File: config.mk
export PLATFORM = ihp-sg13g2
export DESIGN_NAME = random_target_sequencer
export DESIGN_NICKNAME = d
export VERILOG_FILES = /design/src/rtl/random_target_sequencer.sv
export SDC_FILE = /design/constraint.sdc
export NUM_CORES = 1
export LEC_CHECK = 0
export BUFFER_PORTS_ARGS = -buffer_cell sg13g2_buf_2
export CAP_MARGIN = 20
export CORE_UTILIZATION = 63
export DETAILED_ROUTE_END_ITERATION = 8
export PLACE_DENSITY = 0.92
export SYNTH_ARGS = -nofsm -noshare
export SYNTH_HDL_FRONTEND = slang
export SYNTH_SLANG_ARGS = --single-unit
export TNS_END_PERCENT = 5
File: constraint.sdc
create_clock -name clk -period 3.6 [get_ports clk]
set_clock_uncertainty 0.05 [all_clocks]
set_input_delay 0.36 -clock clk [delete_from_list [all_inputs] [get_ports clk]]
set_output_delay 0.36 -clock clk [all_outputs]
set_load 0.05 [all_outputs]
File: src/rtl/random_target_sequencer.sv
// Pulls SEQ_LEN folded random values from the LFSR generator, then plays them as timed
// targets (ON_CYCLES shown, OFF_CYCLES blank); a stored sequence can be replayed.
module random_target_sequencer #(
  parameter int SEQ_LEN     = 8,
  parameter int NUM_TARGETS = 10,
  parameter int ON_CYCLES   = 25_000_000,
  parameter int OFF_CYCLES  = 12_500_000
) (
  input  logic       clk,
  input  logic       res,
  input  logic       start,
  input  logic       replay,
  input  logic       abort,
  input  logic [3:0] rand_num,
  output logic       rand_enable,
  output logic       busy,
  output logic       target_valid,
  output logic [3:0] target,
  output logic [3:0] seq_index,
  output logic       done
);

  localparam int MAX_DWELL = (ON_CYCLES > OFF_CYCLES) ? ON_CYCLES : OFF_CYCLES;
  localparam int CNT_W     = (MAX_DWELL > 1) ? $clog2(MAX_DWELL) : 1;

  localparam logic [CNT_W-1:0] ON_LOAD  = CNT_W'(ON_CYCLES - 1);
  localparam logic [CNT_W-1:0] OFF_LOAD = CNT_W'(OFF_CYCLES - 1);
  localparam logic [3:0]       LAST_IDX = 4'(SEQ_LEN - 1);
  localparam logic [4:0]       NT_W5    = 5'(NUM_TARGETS);
  localparam logic [3:0]       NT_W4    = 4'(NUM_TARGETS);

  typedef enum logic [2:0] {
    S_IDLE,
    S_FILL_REQ,
    S_FILL_CAP,
    S_PLAY_ON,
    S_PLAY_OFF,
    S_DONE
  } state_t;

  state_t           state_q, state_d;
  logic [3:0]       idx_q, idx_d;
  logic [CNT_W-1:0] cnt_q, cnt_d;
  logic             seq_valid_q, seq_valid_d;
  logic             mem_we;
  logic [3:0]       fold_val;

  // Sized to the full 4-bit index range so idx_q indexes it without truncation.
  logic [3:0] seq_mem_q [16];

  // A single subtraction suffices: rand_num < 16 <= 2*NUM_TARGETS.
  assign fold_val = ({1'b0, rand_num} < NT_W5) ? rand_num : (rand_num - NT_W4);

  always_ff @(posedge clk or negedge res) begin
    if (!res) begin
      state_q     <= S_IDLE;
      idx_q       <= '0;
      cnt_q       <= '0;
      seq_valid_q <= 1'b0;
    end else begin
      state_q     <= state_d;
      idx_q       <= idx_d;
      cnt_q       <= cnt_d;
      seq_valid_q <= seq_valid_d;
    end
  end

  always_ff @(posedge clk) begin
    if (mem_we) begin
      seq_mem_q[idx_q] <= fold_val;
    end
  end

  always_comb begin
    state_d      = state_q;
    idx_d        = idx_q;
    cnt_d        = cnt_q;
    seq_valid_d  = seq_valid_q;
    mem_we       = 1'b0;
    rand_enable  = 1'b0;
    busy         = 1'b0;
    target_valid = 1'b0;
    target       = '0;
    seq_index    = '0;
    done         = 1'b0;

    case (state_q)
      S_IDLE, S_DONE: begin
        done = (state_q == S_DONE);
        if (start) begin
          state_d = S_FILL_REQ;
          idx_d   = '0;
        end else if (replay && seq_valid_q) begin
          state_d = S_PLAY_ON;
          idx_d   = '0;
          cnt_d   = ON_LOAD;
        end else begin
          state_d = S_IDLE;
        end
      end

      S_FILL_REQ: begin
        busy        = 1'b1;
        rand_enable = 1'b1;
        seq_index   = idx_q;
        state_d     = S_FILL_CAP;
      end

      S_FILL_CAP: begin
        busy      = 1'b1;
        seq_index = idx_q;
        mem_we    = 1'b1;
        if (idx_q == LAST_IDX) begin
          seq_valid_d = 1'b1;
          idx_d       = '0;
          cnt_d       = ON_LOAD;
          state_d     = S_PLAY_ON;
        end else begin
          idx_d   = idx_q + 4'd1;
          state_d = S_FILL_REQ;
        end
      end

      S_PLAY_ON: begin
        busy         = 1'b1;
        target_valid = 1'b1;
        target       = seq_mem_q[idx_q];
        seq_index    = idx_q;
        if (cnt_q != '0) begin
          cnt_d = cnt_q - 1'b1;
        end else if (idx_q == LAST_IDX) begin
          state_d = S_DONE;
        end else begin
          cnt_d   = OFF_LOAD;
          state_d = S_PLAY_OFF;
        end
      end

      S_PLAY_OFF: begin
        busy      = 1'b1;
        seq_index = idx_q;
        if (cnt_q != '0) begin
          cnt_d = cnt_q - 1'b1;
        end else begin
          idx_d   = idx_q + 4'd1;
          cnt_d   = ON_LOAD;
          state_d = S_PLAY_ON;
        end
      end

      default: begin
        state_d = S_IDLE;
      end
    endcase

    // A partially filled buffer must never be replayed; a played one stays valid.
    if (busy && abort) begin
      state_d = S_IDLE;
      idx_d   = '0;
      mem_we  = 1'b0;
      if (state_q == S_FILL_REQ || state_q == S_FILL_CAP) begin
        seq_valid_d = 1'b0;
      end else begin
        seq_valid_d = seq_valid_q;
      end
    end
  end

endmodule
======== Word-level counts from Yosys, hierarchy flattened ========
Memories as Yosys holds them, arrays and structs flattened.
Cells that the tools add are included.
word-level totals
  bits of input ports ..................... 9
  bits in writable memories ............... 64
  memories kept ........................... 1
  output and inout bits ................... 12
  register bits ........................... 33
memories
  memory     depth  bits a word  rd ports  clocked after memory_dff  wr ports  line  source
  seq_mem_q  16     4            1         0                         1         49    logic [3:0] seq_mem_q [16];
operators by class
  add/subtract/negate cells ............... 3
  reduce and logical (&&, ||, !) cells .... 15
  $lt $le $gt $ge ......................... 1
  muxes and demuxes ....................... 36
  eq/ne operators ......................... 14
operators with widths
  cell                                                number
  2-to-1 mux 25 bit                                   6
  case mux 25 bit (4 select lines)                    1
  2-to-1 mux 4 bit                                    8
  nonzero test 25 bit                                 1
  subtractor 25 x 1 -> 25 bit, second input constant  1
  case mux 3 bit (5 select lines)                     1
  2-to-1 mux 1 bit                                    13
  case mux 4 bit (3 select lines)                     1
  2-to-1 mux 3 bit                                    3
  inequality test 3 bit, second input constant        3
  nonzero test 4 bit                                  2
  == test 3 x 2 -> 1 bit, second input constant       2
  == test 3 bit, second input constant                2
  2-to-1 mux 2 bit                                    3
  inequality test 2 bit, second input constant        3
  AND reduction 3 bit                                 2
  AND reduction 5 bit                                 1
  adder 4 x 1 -> 4 bit, second input constant         1
  == test 4 x 3 -> 1 bit, second input constant       1
  less-than comparator 4 bit, second input constant   1
  inequality test 4 bit, second input constant        1
  nonzero test 2 bit                                  2
  OR reduction 4 bit                                  1
  subtractor 4 bit, second input constant             1
  7 further kinds                                     8

======== Depth between registers and ports, before layout ========
Gate-level depths: netlist of run 1.
  word-level depth ........................ 7
  depth in mapped cells ................... 9
  mapped depth without buffers ............ 7

======== Worst setup path before layout of run 1 ========
Ideal clock, no wire load.
  path type ............................... flip-flop to output port
  start ................................... reg idx_q[0]
  end ..................................... out target[0]
  stages on the path, launching flop included .. 6
  setup slack ............................. 2.003 ns
  arrival time ............................ 1.187 ns
  data required time ...................... 3.190 ns
  cell sequence ........................... dfrbpq_1 > buf_2 > buf_2 > mux4_1 > mux4_1 > and2_1
between the ends
  longest elaborated chain between the ends .. 2
ends and longest elaborated chain
  what                    line  source
  start, declared         42    logic [3:0] idx_q, idx_d;
  start signal, assigned  62    idx_q <= idx_d;
  memory (16 x 4 bit)     -
  2-to-1 mux 4 bit        87    case (state_q)
  end, declared           18    output logic [3:0] target,
Every way passes these cells.

======== Worst setup path after layout of run 1 ========
  start ................................... reg idx_q[0]
  end ..................................... out target[1]
Same word-level chain as after synthesis.

==> results of run 1 <==
layer usage:
| metal | vias up | routed length (um) |
|---|---|---|
| Metal1 | 1897 | - |
| Metal4 | 3 | 1240 |
| Metal2 | 1788 | 8280 |
| Metal3 | 207 | 6720 |
| Metal5 | - | 13 |
power groups by stage:
| stage | sequential (uW) | combinational (uW) | clock (uW) |
|---|---|---|---|
| 3_5_place_dp | 1690 | 564 | 0 |
| 6_report | 1680 | 578 | 631 |
| 2_1_floorplan | 1660 | 526 | 0 |
| 5_1_grt | 1690 | 619 | 681 |
| 4_1_cts | 1670 | 572 | 643 |
| 3_3_place_gp | 1680 | 542 | 0 |
synthesized netlist by cell type, drive strengths merged:
library cell,n
a21o,11
a21oi,15
a22oi,8
and2,18
and3,3
buf,34
dfrbpq,97
inv,15
mux2,69
mux4,20
nand2,31
nand2b,9
nand3,9
nand3b,2
nand4,4
nor2,24
nor2b,6
nor3,13
nor4,8
o21ai,49
or2,2
or3,5
or4,5
tiehi,1
xnor2,3
per-stage QoR:
stage               std cells   util  instance area, sq um
floorplan                 524      -                  9850
global placement          538  0.692                  9850
detailed placement        538  0.692                  9850
CTS                       570  0.725                 10300
global route              570  0.725                 10300
finish                    570  0.725                 10300
cells by family (layout without fill, tap and decap cells):
kind of cell / Yosys count / after routing / share of synthesized area
compound gates: 83 / 83 / 0.0871
buf+inv: 49 / 95 / 0.0497
flops: 97 / 97 / 0.506
simple gates: 139 / 139 / 0.137
other cells: 1 / 64 / 0.000773
xor+xnor: 3 / 3 / 0.00464
mux: 89 / 89 / 0.214
layout make-up:
cell class	count	area (sq um)
Multi-Input combinational cell	314	4160
Tie cell	64	464
Timing Repair Buffer	48	385
Inverter	15	81.6
Fill cell	556	3910
Sequential cell	97	4750
Clock inverter	15	81.6
Clock buffer	17	392
registers in the layout, indices dropped and copies added (netlist names):
| name | count |
|---|---|
| idx_q | 4 |
| seq_valid_q | 1 |
| cnt_q | 25 |
| seq_mem_q | 64 |
| state_q | 3 |
worst paths after layout:
kind                       startpoint  slack, ps         end  depth (start not counted)
max in group asynchronous         res       2980  state_q[0]                          2
min in group asynchronous         res        200    cnt_q[9]                          1
max reg2reg                  cnt_q[0]       1810  state_q[0]                          6
min                             abort        150  state_q[2]                          2
max                          idx_q[0]       1430   target[1]                          6
min reg2reg                 cnt_q[23]        260   cnt_q[23]                          2
critical path, stage by stage, from the launching register on:
cell	delay, ps
dfrbpq_1	230
buf_1	140
buf_1	300
mux4_1	320
mux4_1	190
and2_1	90
buf_2	140
==> impl_metrics.json, run 1 <==
{
  "post_route_cells_drive_above_1_share": 0.0825,
  "p_switching_uw": 644,
  "overflow": 0,
  "drc": 0,
  "clock-root-buffer": "buf_4",
  "worstPathRequired_ps": 3190,
  "seq_area_frac_synth": 0.506,
  "hpwl_um": 11900,
  "syn_to_final_growth_pct": 9.91,
  "holdWs_ps": 151,
  "first_global_vias": 3883,
  "hold_viol_final": 0,
  "grt_busiest_layer": "Metal2",
  "dpl_worst_slack_ps": 1810,
  "worst_slew_pin_slew_ps": 479,
  "maxSlewHeadroom": 0.809,
  "use_metal3": 0.136,
  "die_area_sq_um": 24700,
  "antenna_found_initial": 0,
  "grt_usage": 0.0925,
  "ir_worst_vdd_mv": 2.88,
  "combPwrFrac": 0.200,
  "yosysWarningCount": 1,
  "numCtsBuffers": 17,
  "setup_viol": 0,
  "clock_path_buffers": 2,
  "slew_violations": 0,
  "wirelength_um": 16300,
  "port_buffers": 20,
  "synth_cell_types": 37,
  "swShare": 0.223,
  "ys_ff_latch": 97,
  "p_seq_frac": 0.581,
  "core_sq_um": 14200,
  "min_path_type": "in2reg",
  "finalNetCount": 566,
  "fp.dieW_um": 157,
  "syn_avg_cell_area_sq_um": 20.4,
  "cts_setup_buffers": 0,
  "grt_use_metal2": 0.239,
  "power.leakage_uw": 0.314,
  "drv_fanout": 1,
  "dr.pass1.iters": 7,
  "cts.htree.levels": 4,
  "antenna_cells": 0,
  "clkLatencyLatePin_ps": 340,
  "cts_tree": "built",
  "synth_top_area_frac": 0.506,
  "fmax_ghz": 0.462,
  "cts_resized": 0,
  "grt_max_degree": 17,
  "core.rowCount": 31,
  "clock-sinks": 97,
  "startpoint_type": "flop",
  "crit_arrival_ps": 1760,
  "path_clk_slew_ps": 40,
  "grt_pass1_wl_um": 25800,
  "power_uw": 2880,
  "violations": "max-fanout violations",
  "fin_ws_ps": 1430,
  "synth_top_cell_by_area": "dfrbpq_1",
  "mostFrequentLayoutCells": "dfrbpq_1 (97), mux2_1 (69), tiehi (64)",
  "synthCells": 461,
  "drt_iter0_drc": 456,
  "gp_congestion": 0.480,
  "end_kind": "output pin",
  "syn-cell-area_sq_um": 9390,
  "final_common_cell": "dfrbpq_1",
  "cts_hold_buffers": 0,
  "fin_crit_ps": 2170,
  "ios": 21,
  "crit_fanout": 7,
  "tns_ps": 0,
  "antenna_left": 0,
  "well_tap_count": 0,
  "power.share.clock": 0.219,
  "die_h_um": 157,
  "post_drt_via_cell_ratio": 6.83,
  "synthTopCellsByArea": "dfrbpq_1 (51%), mux2_1 (13%), mux4_1 (8.1%)",
  "wl_per_cell_um": 28.5,
  "path_class": "reg2out",
  "start_util": 0.660,
  "rsz0062_at_grt": "false",
  "grtUsagemetal4": 0.00739,
  "drv_cap": 0,
  "p_per_area_nw_per_um2": 280,
  "via_count": 3895,
  "intPower_uw": 2240,
  "status": "finished with violations",
  "fin_crit_sh": 0.602
}
Note: power is estimated with default switching activity, not from simulation.
==> inputs of run 2 (changes only) <==
ABC_AREA = 1   (was not set)
CORE_UTILIZATION = 61   (was 63)
PLACE_DENSITY = 0.9   (was 0.92)
clock period = 2.1 ns   (was 3.6 ns; I/O delays follow)
==> impl_metrics.json, run 2 <==
{
  "status": "finished with violations",
  "violations": "max-fanout violations",
  "core.rowCount": 31,
  "wl_per_cell_um": 22.5,
  "drc": 0,
  "path_class": "reg2out",
  "intPower_uw": 3830,
  "slowest_delay_ps": 260,
  "syn_avg_cell_area_sq_um": 15.3,
  "grtUsagemetal4": 0.00132,
  "clock_path_buffers": 2,
  "grt_usage": 0.0922,
  "drt_iter0_drc": 317,
  "ys_top_cells_by_count": "nand2_1 (119), dfrbpq_1 (97), o21ai_1 (77), nor2_1 (56), inv_1 (49)",
  "die_area_sq_um": 24100,
  "finalNetCount": 701,
  "synth_cell_types": 29,
  "path_cells": "nand2_1 -> inv_1 -> buf_1 -> a22oi_1 -> a21oi_1 -> nor3_1 -> a21oi_1 -> buf_2",
  "use_metal3": 0.142,
  "numCtsBuffers": 17,
  "overflow": 0,
  "grt_busiest_layer": "Metal2",
  "mostFrequentLayoutCells": "nand2_1 (119), dfrbpq_1 (97), o21ai_1 (77)",
  "well_tap_count": 0,
  "p_per_area_nw_per_um2": 524,
  "ys_ff_latch": 97,
  "power.leakage_uw": 0.307,
  "antenna_cells": 0,
  "tns_ps": 0,
  "cp_top_family": "buffers and inverters",
  "cts.htree.levels": 4,
  "antenna_left": 0,
  "synth_ff_type": "dfrbpq_1",
  "swShare": 0.267,
  "yosysWarningCount": 1,
  "grt_max_degree": 17,
  "path_clk_slew_ps": 40,
  "p_seq_frac": 0.580,
  "clock-root-buffer": "buf_4",
  "clkLatencyLatePin_ps": 340,
  "cts_tree": "built",
  "synth_top_cell_by_area": "dfrbpq_1",
  "slew_violations": 0,
  "worstPathRequired_ps": 1840,
  "ios": 21,
  "fmax_ghz": 0.508,
  "start_util": 0.628,
  "regMostFlops": "seq_mem_q",
  "largest_register_ffs": 64,
  "die_h_um": 155,
  "via_count": 4349,
  "crit_arrival_ps": 1710,
  "ir_worst_vdd_mv": 25.8,
  "port_buffers": 20,
  "hpwl_um": 11800,
  "rsz0062_at_grt": "false",
  "fin_crit_sh": 0.937,
  "combPwrFrac": 0.215,
  "syn_to_final_growth_pct": 13.1,
  "seq_area_frac_synth": 0.538,
  "syn-cell-area_sq_um": 8830,
  "antenna_found_initial": 0,
  "power.share.clock": 0.205,
  "clock-sinks": 97,
  "worst_slew_pin_slew_ps": 382,
  "maxSlewHeadroom": 0.847,
  "fin_crit_ps": 1970,
  "startpoint_type": "flop",
  "first_global_vias": 4297,
  "worstPathBufferInverterCount": 3,
  "drv_fanout": 1,
  "crit_fanout": 7,
  "synthCells": 577,
  "setup_viol": 0,
  "synthTopCellsByArea": "dfrbpq_1 (54%), nand2_1 (9.8%), o21ai_1 (7.9%)",
  "gp_congestion": 0.462,
  "hold_viol_final": 0,
  "min_path_type": "in2async",
  "fin_util": 0.710,
  "dr.pass1.iters": 4,
  "synth_top_area_frac": 0.538,
  "grt_use_metal2": 0.236,
  "drv_cap": 0,
  "p_switching_uw": 1400,
  "slowest_stage": "dfrbpq_1",
  "cp_common_cell": "a21oi_1",
  "final_common_cell": "nand2_1",
  "grt_pass1_wl_um": 26000,
  "fp.dieW_um": 155,
  "post_route_cells_drive_above_1_share": 0.0752,
  "post_drt_via_cell_ratio": 6.17,
  "top_regs": "seq_mem_q (64), cnt_q (25), idx_q (4)",
  "core_sq_um": 14100,
  "end_kind": "output pin",
  "wirelength_um": 15900,
  "yosysMostFrequentCell": "nand2_1"
}
[run 2: changes by cell type after synthesis, moves of 27 or more]
cell / previous run / this run
a21oi_1: 13 / 45
a22oi_1: 8 / 35
inv_1: 15 / 49
mux2_1: 69 / 0
nand2_1: 30 / 119
nor2_1: 24 / 56
o21ai_1: 49 / 77
[run 2: repair_timing]
| action | CTS | global route |
|---|---|---|
| hold endpoints to repair | 0 | 1 |
| setup endpoints to repair | 0 | 5 |
| resized for setup | 0 | 2 |
| hold buffers | 0 | 1 |
| setup buffers | 0 | 1 |
[run 2: logic make-up (layout without fill, tap and decap cells)]
kind of cell           count (synthesis)  after routing  synth area share
XOR/XNOR                               9              9            0.0148
flip-flops                            97             97             0.538
AO/OA/AOI/OAI                        161            161             0.174
AND/OR/NAND/NOR                      241            241             0.219
buffers and inverters                 68            133            0.0532
other                                  1             64          0.000822
[run 2: layout make-up]
cell class	count	area, sq um
repair buffers	51	415
fillers	647	4080
multi-input cells	411	3610
tie cells	64	464
inverters	50	274
clock inverters	15	81.6
clock buffers	17	392
flip-flops and latches	97	4750
[run 2: stage by stage]
step	total power (uW)	setup slack (ps)	area [sq um]	instances	hold WS [ps]
after floorplan	3870	161	9280	640	216
after global placement	4090	321	9480	671	228
after detailed placement	4140	242	9480	671	234
after CTS	5210	39.7	9950	703	1.55
after global routing	5460	14.2	9980	705	24.4
final	5230	132	9980	705	36.4
[run 2: worst paths after layout]
path	startpoint	endpoint	slack, ps	depth (start not counted)
min in group clk	rand_num[3]	seq_mem_q[1][3]	40	3
max reg2reg	cnt_q[0]	cnt_q[21]	250	12
max in group asynchronous	res	idx_q[3]	1470	3
min	res	cnt_q[13]	40	1
min reg2reg	cnt_q[24]	cnt_q[24]	240	2
max	idx_q[1]	target[2]	130	8
[run 2: per-layer routing]
layer / share of wire / routed length, um
Metal3: 0.42 / 6600
Metal5: 0 / 0
Metal2: 0.54 / 8610
Metal4: 0.041 / 656
[run 2: power by group through the flow]
stage               combinational (uW)  clock (uW)  sequential (uW)
global placement                  1050           0             3040
detailed placement                1090           0             3050
CTS                               1100        1080             3030
floorplan                          855           0             3010
finish                            1120        1070             3030
global route                      1250        1150             3060
==> inputs of run 3 (changes only) <==
--- a/constraint.sdc
+++ b/constraint.sdc
@@ -3,3 +3,3 @@
 set_input_delay 0.21 -clock clk [delete_from_list [all_inputs] [get_ports clk]]
 set_output_delay 0.21 -clock clk [all_outputs]
-set_load 0.05 [all_outputs]
+set_load 0.1 [all_outputs]
==> impl_metrics.json, run 3 (synthesized netlist as in run 2, its figures left out) <==
{
  "worst_slew_pin_slew_ps": 382,
  "drv_fanout": 1,
  "first_global_vias": 4206,
  "power_uw": 5330,
  "seq_area_sq_um": 4750,
  "violations": "max-fanout violations",
  "ios": 21,
  "r2r_end": "cnt_q[24]",
  "core_sq_um": 14100,
  "r2r_cells": 11,
  "tns_ps": 0,
  "crit_arrival_ps": 1680,
  "rrSetupSlack_ps": 240,
  "clkLatencyLatePin_ps": 330,
  "numCtsBuffers": 17,
  "path_clk_slew_ps": 40,
  "p_per_area_nw_per_um2": 532,
  "r2r-start": "idx_q[2]",
  "clock-sinks": 97,
  "start_util": 0.628,
  "fp.dieW_um": 155,
  "core.rowCount": 31,
  "fin_crit_ps": 1940,
  "fillers": 640,
  "path_class": "reg2out",
  "min_path_type": "in2async",
  "gp_congestion": 0.477,
  "regMostFlops": "seq_mem_q",
  "port_buffers": 20,
  "wl_metal2_um": 8620,
  "slew_violations": 0,
  "grt_usage": 0.0931,
  "path_cells": "inv_1 -> nor2_2 -> buf_1 -> a22oi_1 -> a21oi_1 -> nor3_1 -> a21oi_1 -> buf_2",
  "fin_util": 0.714,
  "cts.htree.levels": 4,
  "overflow": 0,
  "top_regs": "seq_mem_q (64), cnt_q (25), idx_q (4)",
  "drt_iter0_drc": 348,
  "grt_max_degree": 17,
  "maxSlewHeadroom": 0.848,
  "power.leakage_uw": 0.303,
  "slowest_delay_ps": 240,
  "setup_viol": 0,
  "holdWs_ps": 39.1,
  "routed-wl-metal4_um": 961,
  "grt_pass1_wl_um": 26200,
  "largest_register_ffs": 64,
  "status": "finished with violations",
  "startpoint_type": "flop",
  "wirelength_um": 16300,
  "multiInputGateArea_sq_um": 3640,
  "cts_tree": "built",
  "post_drt_via_cell_ratio": 6.28,
  "drc": 0,
  "endpoint": "target[3]",
  "antenna_left": 0,
  "clock-root-buffer": "buf_4",
  "post_route_cells_drive_above_1_share": 0.0879,
  "antenna_found_initial": 0,
  "cts_setup_buffers": 0,
  "fin_crit_sh": 0.924,
  "end_kind": "output pin",
  "worstPathRequired_ps": 1840,
  "dr.pass1.iters": 5,
  "slowest_stage": "dfrbpq_1",
  "crit_fanout": 8,
  "drv_cap": 0,
  "critPathLaunch": "idx_q[0]",
  "final_common_cell": "nand2_1",
  "antenna_cells": 0,
  "cp_common_cell": "a21oi_1",
  "finalNetCount": 701,
  "via_count": 4425,
  "ir_worst_vdd_mv": 12.3,
  "hold_viol_final": 0,
  "mostFrequentLayoutCells": "nand2_1 (118), dfrbpq_1 (97), o21ai_1 (77)",
  "well_tap_count": 0,
  "fmax_ghz": 0.516,
  "hpwl_um": 12400,
  "wl_per_cell_um": 23.1,
  "die_h_um": 155,
  "syn_to_final_growth_pct": 13.7,
  "wl_metal3_um": 6680,
  "die_area_sq_um": 24100,
  "clock_path_buffers": 2
}
[run 3: changes by cell type in the layout (fill, tap and decap cells not counted)]
cell     previous run  this run
nand2_1           119       118
buf_4               1         4
nor2_2              3        11
buf_2              20        17
nand2_2             8         9
nor2_1             54        46
[run 3: critical path, delay by kind of cell, from the launching register on]
kind,cells,cell delay (ps)
buffers and inverters,3,570
AO/OA/AOI/OAI,3,300
flip-flops,1,240
AND/OR/NAND/NOR,2,230
[run 3: layer usage]
metal   part of all wire  global-route usage
Metal5            0.0021                   0
Metal4             0.059             0.00303
Metal3              0.41               0.138
Metal2              0.53               0.243
[run 3: worst min path at each step]
stage                                 end  slack (ps)  cells after the start
after floorplan                 cnt_q[24]         220                      2
after detailed placement  seq_mem_q[9][2]         230                      2
final                            cnt_q[2]          40                      1
after CTS                        cnt_q[3]          20                      1
after global routing             cnt_q[3]           7                      1
after global placement    seq_mem_q[3][3]         230                      2
[run 3: area by class of cell]
type                            instances  area share
Multi-Input combinational cell        411       0.363
Inverter                               50      0.0273
Timing Repair Buffer                   51      0.0430
Tie cell                               64      0.0463
Clock buffer                           17      0.0391
Clock inverter                         15     0.00814
Sequential cell                        97       0.474
[run 3: power breakdown]
part / switching [uW] / internal (uW)
Clock: 466 / 596
Combinational: 887 / 349
Sequential: 143 / 2890
[run 3: metrics by stage]
step	setup WS (ps)	cell area [sq um]	cells
finish	160	10000	705
global route	-2.56	10000	705
CTS	37.6	10000	705
detailed placement	335	9510	672
global placement	391	9510	672
floorplan	92.3	9310	640
[run 3: timing repair]
item | in CTS | in global routing
resized for setup | 0 | 7
endpoints found under the hold margin | 1 | 0
endpoints found under the setup margin | 0 | 5
hold buffers | 1 | 0
